### src/rtl/dcache_refill_ctrl_if.sv
// Miss, memory-read and cache-fill signals of the data-cache refill engine.
// The controller takes the master modport; the LSU, memory and cache take the slave side.
interface dcache_refill_ctrl_if #(
  parameter int BLOCK_SIZE = 128
);
  logic                  miss_valid;
  logic                  miss_ready;
  logic [31:0]           miss_addr;
  logic                  miss_is_store;
  logic [31:0]           miss_store_data;
  logic                  mem_req_valid;
  logic                  mem_req_ready;
  logic [31:0]           mem_req_addr;
  logic                  mem_resp_valid;
  logic [31:0]           mem_resp_data;
  logic                  cache_w_en;
  logic                  cache_is_repair;
  logic [31:0]           cache_w_addr;
  logic [31:0]           cache_w_data;
  logic [BLOCK_SIZE-1:0] cache_repair_data;
  logic                  busy;
  logic                  done;

  modport master (
    input  miss_valid, miss_addr, miss_is_store, miss_store_data,
    input  mem_req_ready, mem_resp_valid, mem_resp_data,
    output miss_ready, mem_req_valid, mem_req_addr,
    output cache_w_en, cache_is_repair, cache_w_addr, cache_w_data, cache_repair_data,
    output busy, done
  );

  modport slave (
    output miss_valid, miss_addr, miss_is_store, miss_store_data,
    output mem_req_ready, mem_resp_valid, mem_resp_data,
    input  miss_ready, mem_req_valid, mem_req_addr,
    input  cache_w_en, cache_is_repair, cache_w_addr, cache_w_data, cache_repair_data,
    input  busy, done
  );
endinterface

### src/rtl/dcache_refill_ctrl.sv
// Single-miss refill engine: fetches a block word by word, fills the cache, replays store misses.
// Load miss done_o after 2*WORDS+2 cycles minimum (+1 for stores); stalls freely on mem ready/resp.
module dcache_refill_ctrl #(
  parameter int BLOCK_SIZE = 128
) (
  input logic                 clk,
  input logic                 rst_n,
  dcache_refill_ctrl_if.master bus
);
  localparam int WORDS    = BLOCK_SIZE / 32;
  localparam int OFF_BITS = $clog2(WORDS);
  localparam logic [OFF_BITS-1:0] LAST = OFF_BITS'(WORDS - 1);

  typedef enum logic [2:0] {IDLE, REQ, RESP, FILL, STORE, DONE} state_t;

  typedef struct packed {
    logic [31:0] addr;
    logic        is_store;
    logic [31:0] data;
  } miss_t;

  state_t                state;
  miss_t                 miss_q;
  logic [OFF_BITS-1:0]   cnt;
  logic [OFF_BITS-1:0]   cnt_inc;
  logic [BLOCK_SIZE-1:0] blk;
  logic [BLOCK_SIZE-1:0] blk_next;

  assign cnt_inc = cnt + OFF_BITS'(1);

  // Block with the incoming word merged, so the last word can go straight into the fill.
  always_comb begin
    blk_next = blk;
    blk_next[32*cnt +: 32] = bus.mem_resp_data;
  end

  always_ff @(posedge clk or negedge rst_n) begin
    if (!rst_n) begin
      state                 <= IDLE;
      miss_q                <= '0;
      cnt                   <= '0;
      blk                   <= '0;
      bus.miss_ready        <= 1'b1;
      bus.mem_req_valid     <= 1'b0;
      bus.mem_req_addr      <= '0;
      bus.cache_w_en        <= 1'b0;
      bus.cache_is_repair   <= 1'b0;
      bus.cache_w_addr      <= '0;
      bus.cache_w_data      <= '0;
      bus.cache_repair_data <= '0;
      bus.busy              <= 1'b0;
      bus.done              <= 1'b0;
    end else begin
      bus.done              <= 1'b0;
      bus.cache_w_en        <= 1'b0;
      bus.cache_is_repair   <= 1'b0;
      bus.cache_w_addr      <= '0;
      bus.cache_w_data      <= '0;
      bus.cache_repair_data <= '0;
      case (state)
        IDLE: begin
          if (bus.miss_valid && bus.miss_ready) begin
            miss_q            <= '{addr: bus.miss_addr, is_store: bus.miss_is_store,
                                   data: bus.miss_store_data};
            cnt               <= '0;
            state             <= REQ;
            bus.miss_ready    <= 1'b0;
            bus.busy          <= 1'b1;
            bus.mem_req_valid <= 1'b1;
            bus.mem_req_addr  <= {bus.miss_addr[31:OFF_BITS+2], {OFF_BITS{1'b0}}, 2'b00};
          end
        end
        REQ: begin
          if (bus.mem_req_ready) begin
            bus.mem_req_valid <= 1'b0;
            state             <= RESP;
          end
        end
        RESP: begin
          if (bus.mem_resp_valid) begin
            blk <= blk_next;
            if (cnt == LAST) begin
              state                 <= FILL;
              bus.cache_w_en        <= 1'b1;
              bus.cache_is_repair   <= 1'b1;
              bus.cache_w_addr      <= miss_q.addr;
              bus.cache_repair_data <= blk_next;
            end else begin
              cnt               <= cnt_inc;
              state             <= REQ;
              bus.mem_req_valid <= 1'b1;
              bus.mem_req_addr  <= {miss_q.addr[31:OFF_BITS+2], cnt_inc, 2'b00};
            end
          end
        end
        FILL: begin
          if (miss_q.is_store) begin
            state            <= STORE;
            bus.cache_w_en   <= 1'b1;
            bus.cache_w_addr <= miss_q.addr;
            bus.cache_w_data <= miss_q.data;
          end else begin
            state    <= DONE;
            bus.done <= 1'b1;
          end
        end
        STORE: begin
          state    <= DONE;
          bus.done <= 1'b1;
        end
        DONE: begin
          state          <= IDLE;
          bus.busy       <= 1'b0;
          bus.miss_ready <= 1'b1;
        end
        default: state <= IDLE;
      endcase
    end
  end
endmodule

### src/flat_wrapper.sv
// flat-port wrapper written by rule: the top's interface ports become plain ports
module dcache_refill_ctrl_flat 
#(
  parameter int BLOCK_SIZE = 128
)
  (clk, rst_n, bus_miss_valid, bus_miss_addr, bus_miss_is_store, bus_miss_store_data, bus_mem_req_ready, bus_mem_resp_valid, bus_mem_resp_data, bus_miss_ready, bus_mem_req_valid, bus_mem_req_addr, bus_cache_w_en, bus_cache_is_repair, bus_cache_w_addr, bus_cache_w_data, bus_cache_repair_data, bus_busy, bus_done);
  dcache_refill_ctrl_if #(.BLOCK_SIZE(BLOCK_SIZE)) bus_i ();
  input logic clk;
  input logic rst_n;
  input wire logic [$bits(bus_i.miss_valid)-1:0] bus_miss_valid;
  input wire logic [$bits(bus_i.miss_addr)-1:0] bus_miss_addr;
  input wire logic [$bits(bus_i.miss_is_store)-1:0] bus_miss_is_store;
  input wire logic [$bits(bus_i.miss_store_data)-1:0] bus_miss_store_data;
  input wire logic [$bits(bus_i.mem_req_ready)-1:0] bus_mem_req_ready;
  input wire logic [$bits(bus_i.mem_resp_valid)-1:0] bus_mem_resp_valid;
  input wire logic [$bits(bus_i.mem_resp_data)-1:0] bus_mem_resp_data;
  output wire logic [$bits(bus_i.miss_ready)-1:0] bus_miss_ready;
  output wire logic [$bits(bus_i.mem_req_valid)-1:0] bus_mem_req_valid;
  output wire logic [$bits(bus_i.mem_req_addr)-1:0] bus_mem_req_addr;
  output wire logic [$bits(bus_i.cache_w_en)-1:0] bus_cache_w_en;
  output wire logic [$bits(bus_i.cache_is_repair)-1:0] bus_cache_is_repair;
  output wire logic [$bits(bus_i.cache_w_addr)-1:0] bus_cache_w_addr;
  output wire logic [$bits(bus_i.cache_w_data)-1:0] bus_cache_w_data;
  output wire logic [$bits(bus_i.cache_repair_data)-1:0] bus_cache_repair_data;
  output wire logic [$bits(bus_i.busy)-1:0] bus_busy;
  output wire logic [$bits(bus_i.done)-1:0] bus_done;
  assign bus_i.miss_valid = bus_miss_valid;
  assign bus_i.miss_addr = bus_miss_addr;
  assign bus_i.miss_is_store = bus_miss_is_store;
  assign bus_i.miss_store_data = bus_miss_store_data;
  assign bus_i.mem_req_ready = bus_mem_req_ready;
  assign bus_i.mem_resp_valid = bus_mem_resp_valid;
  assign bus_i.mem_resp_data = bus_mem_resp_data;
  assign bus_miss_ready = bus_i.miss_ready;
  assign bus_mem_req_valid = bus_i.mem_req_valid;
  assign bus_mem_req_addr = bus_i.mem_req_addr;
  assign bus_cache_w_en = bus_i.cache_w_en;
  assign bus_cache_is_repair = bus_i.cache_is_repair;
  assign bus_cache_w_addr = bus_i.cache_w_addr;
  assign bus_cache_w_data = bus_i.cache_w_data;
  assign bus_cache_repair_data = bus_i.cache_repair_data;
  assign bus_busy = bus_i.busy;
  assign bus_done = bus_i.done;
  dcache_refill_ctrl #(.BLOCK_SIZE(BLOCK_SIZE)) u_core (.clk(clk), .rst_n(rst_n), .bus(bus_i));
endmodule
### config.mk
export PLATFORM = ihp-sg13g2
export DESIGN_NAME = dcache_refill_ctrl_flat
export DESIGN_NICKNAME = d
export VERILOG_FILES = /design/src/rtl/dcache_refill_ctrl_if.sv /design/src/rtl/dcache_refill_ctrl.sv /design/src/flat_wrapper.sv
export SDC_FILE = /design/constraint.sdc
export NUM_CORES = 1
export LEC_CHECK = 0
export BUFFER_PORTS_ARGS = -buffer_cell sg13g2_buf_2
export CORE_ASPECT_RATIO = 2
export CORE_MARGIN = 20
export CORE_UTILIZATION = 53
export DETAILED_ROUTE_END_ITERATION = 16
export PLACE_DENSITY_LB_ADDON = 0.12
export SETUP_SLACK_MARGIN = 0.2
export SLEW_MARGIN = 20
export SYNTH_ARGS = -nofsm -noshare
export SYNTH_HDL_FRONTEND = slang
export SYNTH_SLANG_ARGS = --single-unit
export TNS_END_PERCENT = 30
### constraint.sdc
create_clock -name clk -period 1.5 [get_ports clk]
set_input_delay 0.15 -clock clk [delete_from_list [all_inputs] [get_ports clk]]
set_output_delay 0.15 -clock clk [all_outputs]
set_load 0.005 [all_outputs]
==> impl_metrics.py, run 1 <==
metrics = {
    "run_status": {
        "status": "finished clean",
    },
    "die": {
        "dieArea_um2": 69500,
        "initial_utilization_pct": 53.7,
        "tap_cells": 0,
        "die_w_um": 197,
        "num_io_pins": 332,
        "rows": 82,
        "die_h_um": 353,
        "coreArea_um2": 48500,
    },
    "drt": {
        "vias_per_cell": 5.63,
        "dr.pass1.iters": 4,
        "metal2Wirelength_mm": 24.3,
        "drcViolationCount": 0,
        "drt_iter0_drc": 274,
        "metal3_length_mm": 22.6,
        "wl_metal4_um": 318,
        "wl_mm": 47.2,
        "vias": 7973,
        "routedWlPerCell_um": 33.3,
        "drtAntennaViolNets": 0,
    },
    "power_and_ir_drop": {
        "vdd_drop_max_mv": 25.0,
        "pwr-share-seq_pct": 59.0,
        "internal_power_mw": 25.1,
        "power_leakage_nw": 1270,
        "p_switching_mw": 4.76,
        "pwr-share-comb_pct": 10.1,
        "p_clk_share_pct": 30.9,
        "power_density_nw_per_um2": 911,
        "switching_share_pct": 16.0,
    },
    "clock_network": {
        "clk_latency_ns": 0.28,
        "htreeDepth": 3,
        "cts_made_buffers": 58,
        "hold_buffers": 0,
        "cts.sinks": 392,
        "cts_tree": "done",
        "clock_path_buffers": 3,
        "clockRootBuffer": "buf_16",
        "clk_pin_slew_worst_paths_ns": 0.02,
    },
    "worst_setup_path": {
        "r2r_cells": 6,
        "required_ns": 1.66,
        "startpoint_type": "flop",
        "rr_endpoint": "u_core.bus.mem_req_addr[12]",
        "worstPathMaxFanout": 8,
        "rr_startpoint": "u_core.state[1]",
        "regToRegSetupSlack_ns": 0.24,
        "crit_arrival_ns": 1.42,
        "crit_type": "reg2reg",
        "setup.worst_path.end_class": "flop",
    },
    "logic_synthesis": {
        "synth.top_cell.area_share_pct": 73.7,
        "syn_inst": 905,
        "yosys.area.top_type": "dfrbpq_1",
        "synth_cell_types": 26,
        "synth_area_per_cell_um2": 28.8,
        "synth_seq_cells": 392,
        "syn_area_um2": 26000,
        "yosysWarnings": 1,
        "yosysSeqAreaShare_pct": 73.7,
        "synthTopCellsByArea": "dfrbpq_1 74%, mux2_1 15%, and2_1 5.6%, buf_4 1.6%, nor2b_1 1.2%",
    },
    "placement": {
        "port_buffers": 329,
        "dp_hpwl_mm": 37.0,
        "gp_congestion": 0.598,
        "place_ws_ns": 0.175,
        "placedCellCount": 1348,
    },
    "timing": {
        "finalSetupViolations": 0,
        "timing.fmax_mhz": 793,
        "fin_tns_setup_ns": 0,
        "tightestPinTransition_ns": 0.251,
        "fin_crit_sh_pct": 84.1,
        "post-route-min-period_ns": 1.26,
        "setup_ws_ns": 0.239,
        "finClkSkew_ns": 0.00347,
        "slew_headroom_pct": 90.0,
        "slew_violations": 0,
        "final-hold-violation-count": 0,
        "drv_fanout": 0,
        "rsz0062_at_grt": "true",
    },
    "global_routing": {
        "grt_overflow": 0,
        "antenna_found_initial": 0,
        "grt_pass1_wl_mm": 70.5,
        "grt_start_max_net_pins": 9,
        "track_usage_pct": 8.96,
        "first_global_vias": 9096,
    },
    "finish": {
        "area_delta_synth_final_pct": 25.8,
        "stdcell_count": 1415,
        "layout.nets": 1512,
        "num_antenna_cells": 0,
        "drive_above_1_share_pct": 31.7,
    },
    "hold_path": {
        "min_from": "bus_mem_resp_data[1]",
        "min_path_cells": 2,
        "hold_path_end": "u_core.bus.cache_repair_data[97]",
        "hold_path.class": "in2reg",
    },
    "flow_run": {
        "max_cap_viol_count": 0,
    },
}
==> repair_timing <==
item | 4_1_cts | 5_1_grt
endpoints found under the hold margin | 0 | 0
gates cloned | 0 | 0
setup buffers | 0 | 2
pin swaps | 0 | 1
gates resized for setup | 1 | 12
setup endpoints to repair | 25 | 197
==> sequential cells by signal, summed over array words and instances (netlist names), 3 cells and up <==
signal                        count
u_core.bus.cache_repair_data    128
u_core.state                      3
u_core.blk                       96
u_core.miss_q                    65
u_core.bus.cache_w_data          32
u_core.bus.mem_req_addr          29
u_core.bus.cache_w_addr          32
==> routing by layer <==
layer | up-vias | share of wire, % | track usage [%]
Metal2 | 3557 | 51 | 21.3
Metal1 | 4375 | - | -
Metal5 | - | 0 | 0
Metal3 | 41 | 48 | 15.1
Metal4 | 0 | 0.67 | 0
==> how the worst max path moves through the flow <==
| stage | from | end | depth (start not counted) |
|---|---|---|---|
| detailed placement | u_core.state[1] | u_core.bus.cache_w_data[14] | 6 |
| CTS | u_core.state[1] | u_core.miss_q[45] | 6 |
| global placement | u_core.state[1] | u_core.bus.cache_w_data[17] | 6 |
| floorplan | u_core.state[1] | u_core.bus.mem_req_addr[22] | 7 |
| finish | u_core.state[1] | u_core.bus.mem_req_addr[12] | 6 |
| global route | u_core.state[1] | u_core.bus.mem_req_addr[8] | 6 |
==> Yosys cell counts <==
cell type	number
or3_1	1
a22oi_1	3
mux2_1	217
nand4_1	3
o21ai_1	4
buf_8	3
nor3_1	1
nor2_1	4
nand3b_1	3
dfrbpq_1	392
a21o_1	1
buf_4	29
and2_1	160
buf_2	16
nand2_1	10
nor4_2	2
nand3_1	2
nor2_2	3
a21oi_1	2
nand2b_2	1
buf_1	4
tielo	1
nand2b_1	2
and3_1	1
nor2b_1	34
inv_1	6
==> cell usage in the layout (no fill, tap or decap), drive strengths merged <==
master | netlist | layout
nand3 | 2 | 2
nor2 | 7 | 7
o21ai | 4 | 4
buf | 52 | 561
nor4 | 2 | 2
nor2b | 34 | 34
dfrbpq | 392 | 392
nor3 | 1 | 1
a21oi | 2 | 2
and2 | 160 | 160
inv | 6 | 6
nand2b | 3 | 3
nand2 | 10 | 10
nand4 | 3 | 3
mux2 | 217 | 217
a22oi | 3 | 3
a21o | 1 | 1
and3 | 1 | 1
nand3b | 3 | 3
or3 | 1 | 1
tielo | 1 | 2
==> logic make-up (layout without fill, tap and decap cells) <==
group / count (synthesis) / in the layout / share of synthesized area, %
other: 1 / 2 / 0.0279
muxes: 217 / 217 / 15.1
AOI/OAI and AO/OA: 10 / 10 / 0.383
and+or+nand+nor: 227 / 227 / 8.04
DFF: 392 / 392 / 73.7
buffers and inverters: 58 / 567 / 2.68
==> stage by stage <==
| step | instance area (um^2) | util (%) | power [mW] | hold slack (ns) |
|---|---|---|---|---|
| 6_report | 32800 | 67.6 | 29.8 | 0.0461 |
| 5_1_grt | 32800 | 67.6 | 30.7 | 0.00717 |
| 4_1_cts | 32700 | 67.5 | 30.0 | 0.00964 |
| 3_5_place_dp | 29800 | 61.4 | 20.8 | 0.261 |
| 3_3_place_gp | 29800 | 61.4 | 20.7 | 0.258 |
| 2_1_floorplan | 26000 | - | 19.4 | 0.237 |
==> layout make-up <==
class / count / area (um^2)
clock buffers: 65 / 2950
fillers: 2083 / 15700
inverters: 6 / 32.7
multi-input cells: 454 / 6130
flip-flops and latches: 392 / 19200
tie cells: 2 / 14.5
repair buffers: 496 / 4430
==> power by group through the flow <==
stage | logic (mW) | clock network (mW) | registers [mW]
detailed placement | 3.03 | 0 | 17.7
global route | 3.28 | 9.66 | 17.8
global placement | 2.95 | 0 | 17.7
floorplan | 1.95 | 0 | 17.5
CTS | 3.04 | 9.30 | 17.6
finish | 3.01 | 9.21 | 17.6
==> critical path: stages, from the launching register on <==
cell and delay, ns:
dfrbpq_1 0.24, nor2_1 0.08, a22oi_1 0.12, nor4_2 0.15, buf_1 0.17, buf_2 0.20, mux2_1 0.19
(Power assumes the default switching activity.)
==> run 2, diff against run 1 <==
--- a/config.mk
+++ b/config.mk
@@ -5,10 +5,11 @@
 export SDC_FILE = /design/constraint.sdc
 export NUM_CORES = 1
 export LEC_CHECK = 0
+export ABC_AREA = 1
 export BUFFER_PORTS_ARGS = -buffer_cell sg13g2_buf_2
 export CORE_ASPECT_RATIO = 2
 export CORE_MARGIN = 20
-export CORE_UTILIZATION = 53
+export CORE_UTILIZATION = 54
 export DETAILED_ROUTE_END_ITERATION = 16
 export PLACE_DENSITY_LB_ADDON = 0.12
 export SETUP_SLACK_MARGIN = 0.2
==> constraint.sdc (replaced) <==
create_clock -name clk -period 1.3 [get_ports clk]
set_input_delay 0.13 -clock clk [delete_from_list [all_inputs] [get_ports clk]]
set_output_delay 0.13 -clock clk [all_outputs]
set_load 0.005 [all_outputs]
==> impl_metrics.py, run 2 <==
metrics = {
    "drt": {
        "dr.pass1.iters": 5,
        "vias_per_cell": 5.60,
        "drt_iter0_drc": 467,
        "vias": 10800,
        "drtAntennaViolNets": 0,
        "drcViolationCount": 0,
        "wl_mm": 54.7,
        "routedWlPerCell_um": 28.4,
    },
    "die": {
        "die_w_um": 199,
        "dieArea_um2": 71100,
        "rows": 83,
        "die_h_um": 358,
        "coreArea_um2": 49700,
        "num_io_pins": 332,
        "initial_utilization_pct": 54.8,
        "tap_cells": 0,
    },
    "logic_synthesis": {
        "synth_flop_cell": "dfrbpq_1",
        "synth_area_per_cell_um2": 19.8,
        "yosysWarnings": 1,
        "yosysSeqAreaShare_pct": 70.5,
        "syn_inst": 1374,
        "synth.top_cell.area_share_pct": 70.5,
        "synthTopCellsByArea": "dfrbpq_1 71%, o21ai_1 8.4%, nand2_1 6.9%, nor2b_1 3.3%, inv_1 2.7%",
        "synth_seq_cells": 392,
        "yosys.area.top_type": "dfrbpq_1",
        "syn_area_um2": 27200,
        "synth_most_common_cell": "dfrbpq_1",
        "synth_cell_types": 18,
        "synthTopCellsByCount": "392 x dfrbpq_1, 257 x nand2_1, 251 x o21ai_1, 137 x inv_1, 100 x nor2_1",
    },
    "worst_setup_path": {
        "r2r_cells": 7,
        "setup.worst_path.end_class": "flop",
        "crit_arrival_ns": 1.31,
        "startpoint_type": "flop",
        "required_ns": 1.46,
        "worstPathMaxFanout": 8,
        "crit_type": "reg2reg",
    },
    "timing": {
        "finalSetupViolations": 0,
        "timing.fmax_mhz": 870,
        "tightestPinTransition_ns": 0.255,
        "drv_fanout": 0,
        "slew_headroom_pct": 89.8,
        "setup_ws_ns": 0.150,
        "slew_violations": 0,
        "rsz0062_at_grt": "true",
        "fin_crit_sh_pct": 88.5,
        "final-hold-violation-count": 0,
        "finClkSkew_ns": 0.0107,
        "post-route-min-period_ns": 1.15,
    },
    "power_and_ir_drop": {
        "vdd_drop_max_mv": 13.6,
        "power_density_nw_per_um2": 1060,
        "power_leakage_nw": 1190,
    },
    "clock_network": {
        "htreeDepth": 3,
        "clockRootBuffer": "buf_16",
        "clk_pin_slew_worst_paths_ns": 0.03,
        "cts.sinks": 392,
        "clock_path_buffers": 3,
        "cts_made_buffers": 58,
        "cts_tree": "done",
        "clk_latency_ns": 0.28,
    },
    "finish": {
        "layout.nets": 2020,
        "drive_above_1_share_pct": 27.6,
        "reg_top3": "u_core.bus.cache_repair_data (128), u_core.blk (96), u_core.miss_q (65)",
        "final_cell_mix": "388 x dfrbpq_1, 375 x buf_2, 251 x o21ai_1, 251 x nand2_1, 135 x inv_1",
        "layout_commonest_cell": "dfrbpq_1",
        "seqCellArea_um2": 19200,
        "largest_register_ffs": 128,
        "num_antenna_cells": 0,
        "multiInputGateArea_um2": 6640,
        "area_delta_synth_final_pct": 30.2,
        "largest_register": "u_core.bus.cache_repair_data",
        "nFillCells": 2132,
        "final_area_um2": 35400,
        "stdcell_count": 1923,
    },
    "placement": {
        "place_ws_ns": -0.0192,
        "gp_congestion": 0.580,
        "placedCellCount": 1837,
        "place_area_um2": 31400,
        "dp_hpwl_mm": 42.4,
        "port_buffers": 329,
    },
    "flow_run": {
        "max_cap_viol_count": 0,
    },
    "hold_path": {
        "min_path_cells": 3,
        "hold_path.class": "in2reg",
    },
    "global_routing": {
        "antenna_found_initial": 0,
        "grt_pass1_wl_mm": 81.7,
        "first_global_vias": 11300,
        "grt_start_max_net_pins": 9,
        "grt_overflow": 0,
        "track_usage_pct": 10.1,
    },
    "run_status": {
        "status": "finished clean",
    },
}
run 2: changes by cell type after synthesis, sizes merged, moves of 3 or more:
cell and delta:
nand2 +248, o21ai +247, mux2 -180, and2 -160, inv +131, nor2 +95, nor2b +64, buf +32
a22oi -3, nand3 +3
run 2: cell families (layout without fill, tap and decap cells):
kind of cell	after synthesis	in the layout	share of synthesized area, %
muxes	37	37	2.47
and+or+nand+nor	469	469	13.3
other	1	2	0.0267
AOI/OAI and AO/OA	254	254	8.46
DFF	392	392	70.5
buffers and inverters	221	769	5.19
run 2: through the flow:
stage / hold WS [ns] / utilization [%] / power, mW / setup TNS, ns
after detailed placement: 0.261 / 63.2 / 26.4 / -0.0461
after global placement: 0.260 / 63.1 / 26.2 / 0
final: 0.0388 / 71.3 / 37.6 / 0
after floorplan: 0.227 / - / 24.4 / 0
after global routing: -0.00327 / 71.3 / 38.9 / 0
after CTS: 0.000694 / 69.8 / 37.4 / 0
run 2: area by class of cell:
| class | count | share of cell area [%] |
|---|---|---|
| flip-flops and latches | 392 | 54.2 |
| multi-input cells | 760 | 18.7 |
| repair buffers | 567 | 16.6 |
| clock buffers | 65 | 8.32 |
| inverters | 137 | 2.11 |
| tie cells | 2 | 0.0410 |
run 2: report_power, final:
part / switching (mW) / internal, mW / total, mW
combinational: 2.70 / 2.99 / 5.69
sequential: 0.915 / 20.3 / 21.2
clock: 3.45 / 7.25 / 10.7
total: 7.06 / 30.6 / 37.6
run 2: path summary, 6_finish.rpt:
| kind | slack, ns | startpoint | end |
|---|---|---|---|
| max | 0.15 | u_core.state[1] | u_core.bus.mem_req_addr[5] |
| min | 0.04 | bus_miss_addr[18] | u_core.miss_q[51] |
| max reg2reg | 0.15 | u_core.state[1] | u_core.bus.mem_req_addr[5] |
| min reg2reg | 0.27 | u_core.blk[62] | u_core.bus.cache_repair_data[62] |
| max in group asynchronous | 0.58 | rst_n | u_core.miss_q[55] |
| min in group asynchronous | 0.17 | rst_n | u_core.miss_q[5] |
run 2: routing by layer:
metal | track usage (%) | wire length (um) | up-vias
Metal1 | - | - | 5750
Metal5 | 0 | 0 | -
Metal4 | 0 | 803 | 0
Metal2 | 24.4 | 28200 | 4883
Metal3 | 16.6 | 25700 | 140
run 2: repair_timing:
item	in CTS	in global routing
pin swaps	4	17
setup endpoints to repair	316	334
gates resized for setup	82	79
setup buffers	8	8
hold buffers	0	5
hold endpoints to repair	0	5
run 2: critical path: stages, from the launching register on:
cell      delay [ns]
dfrbpq_1        0.22
nand2_2         0.07
buf_1           0.15
buf_2           0.16
buf_1           0.17
nand2_1         0.10
o21ai_1         0.07
o21ai_1         0.07
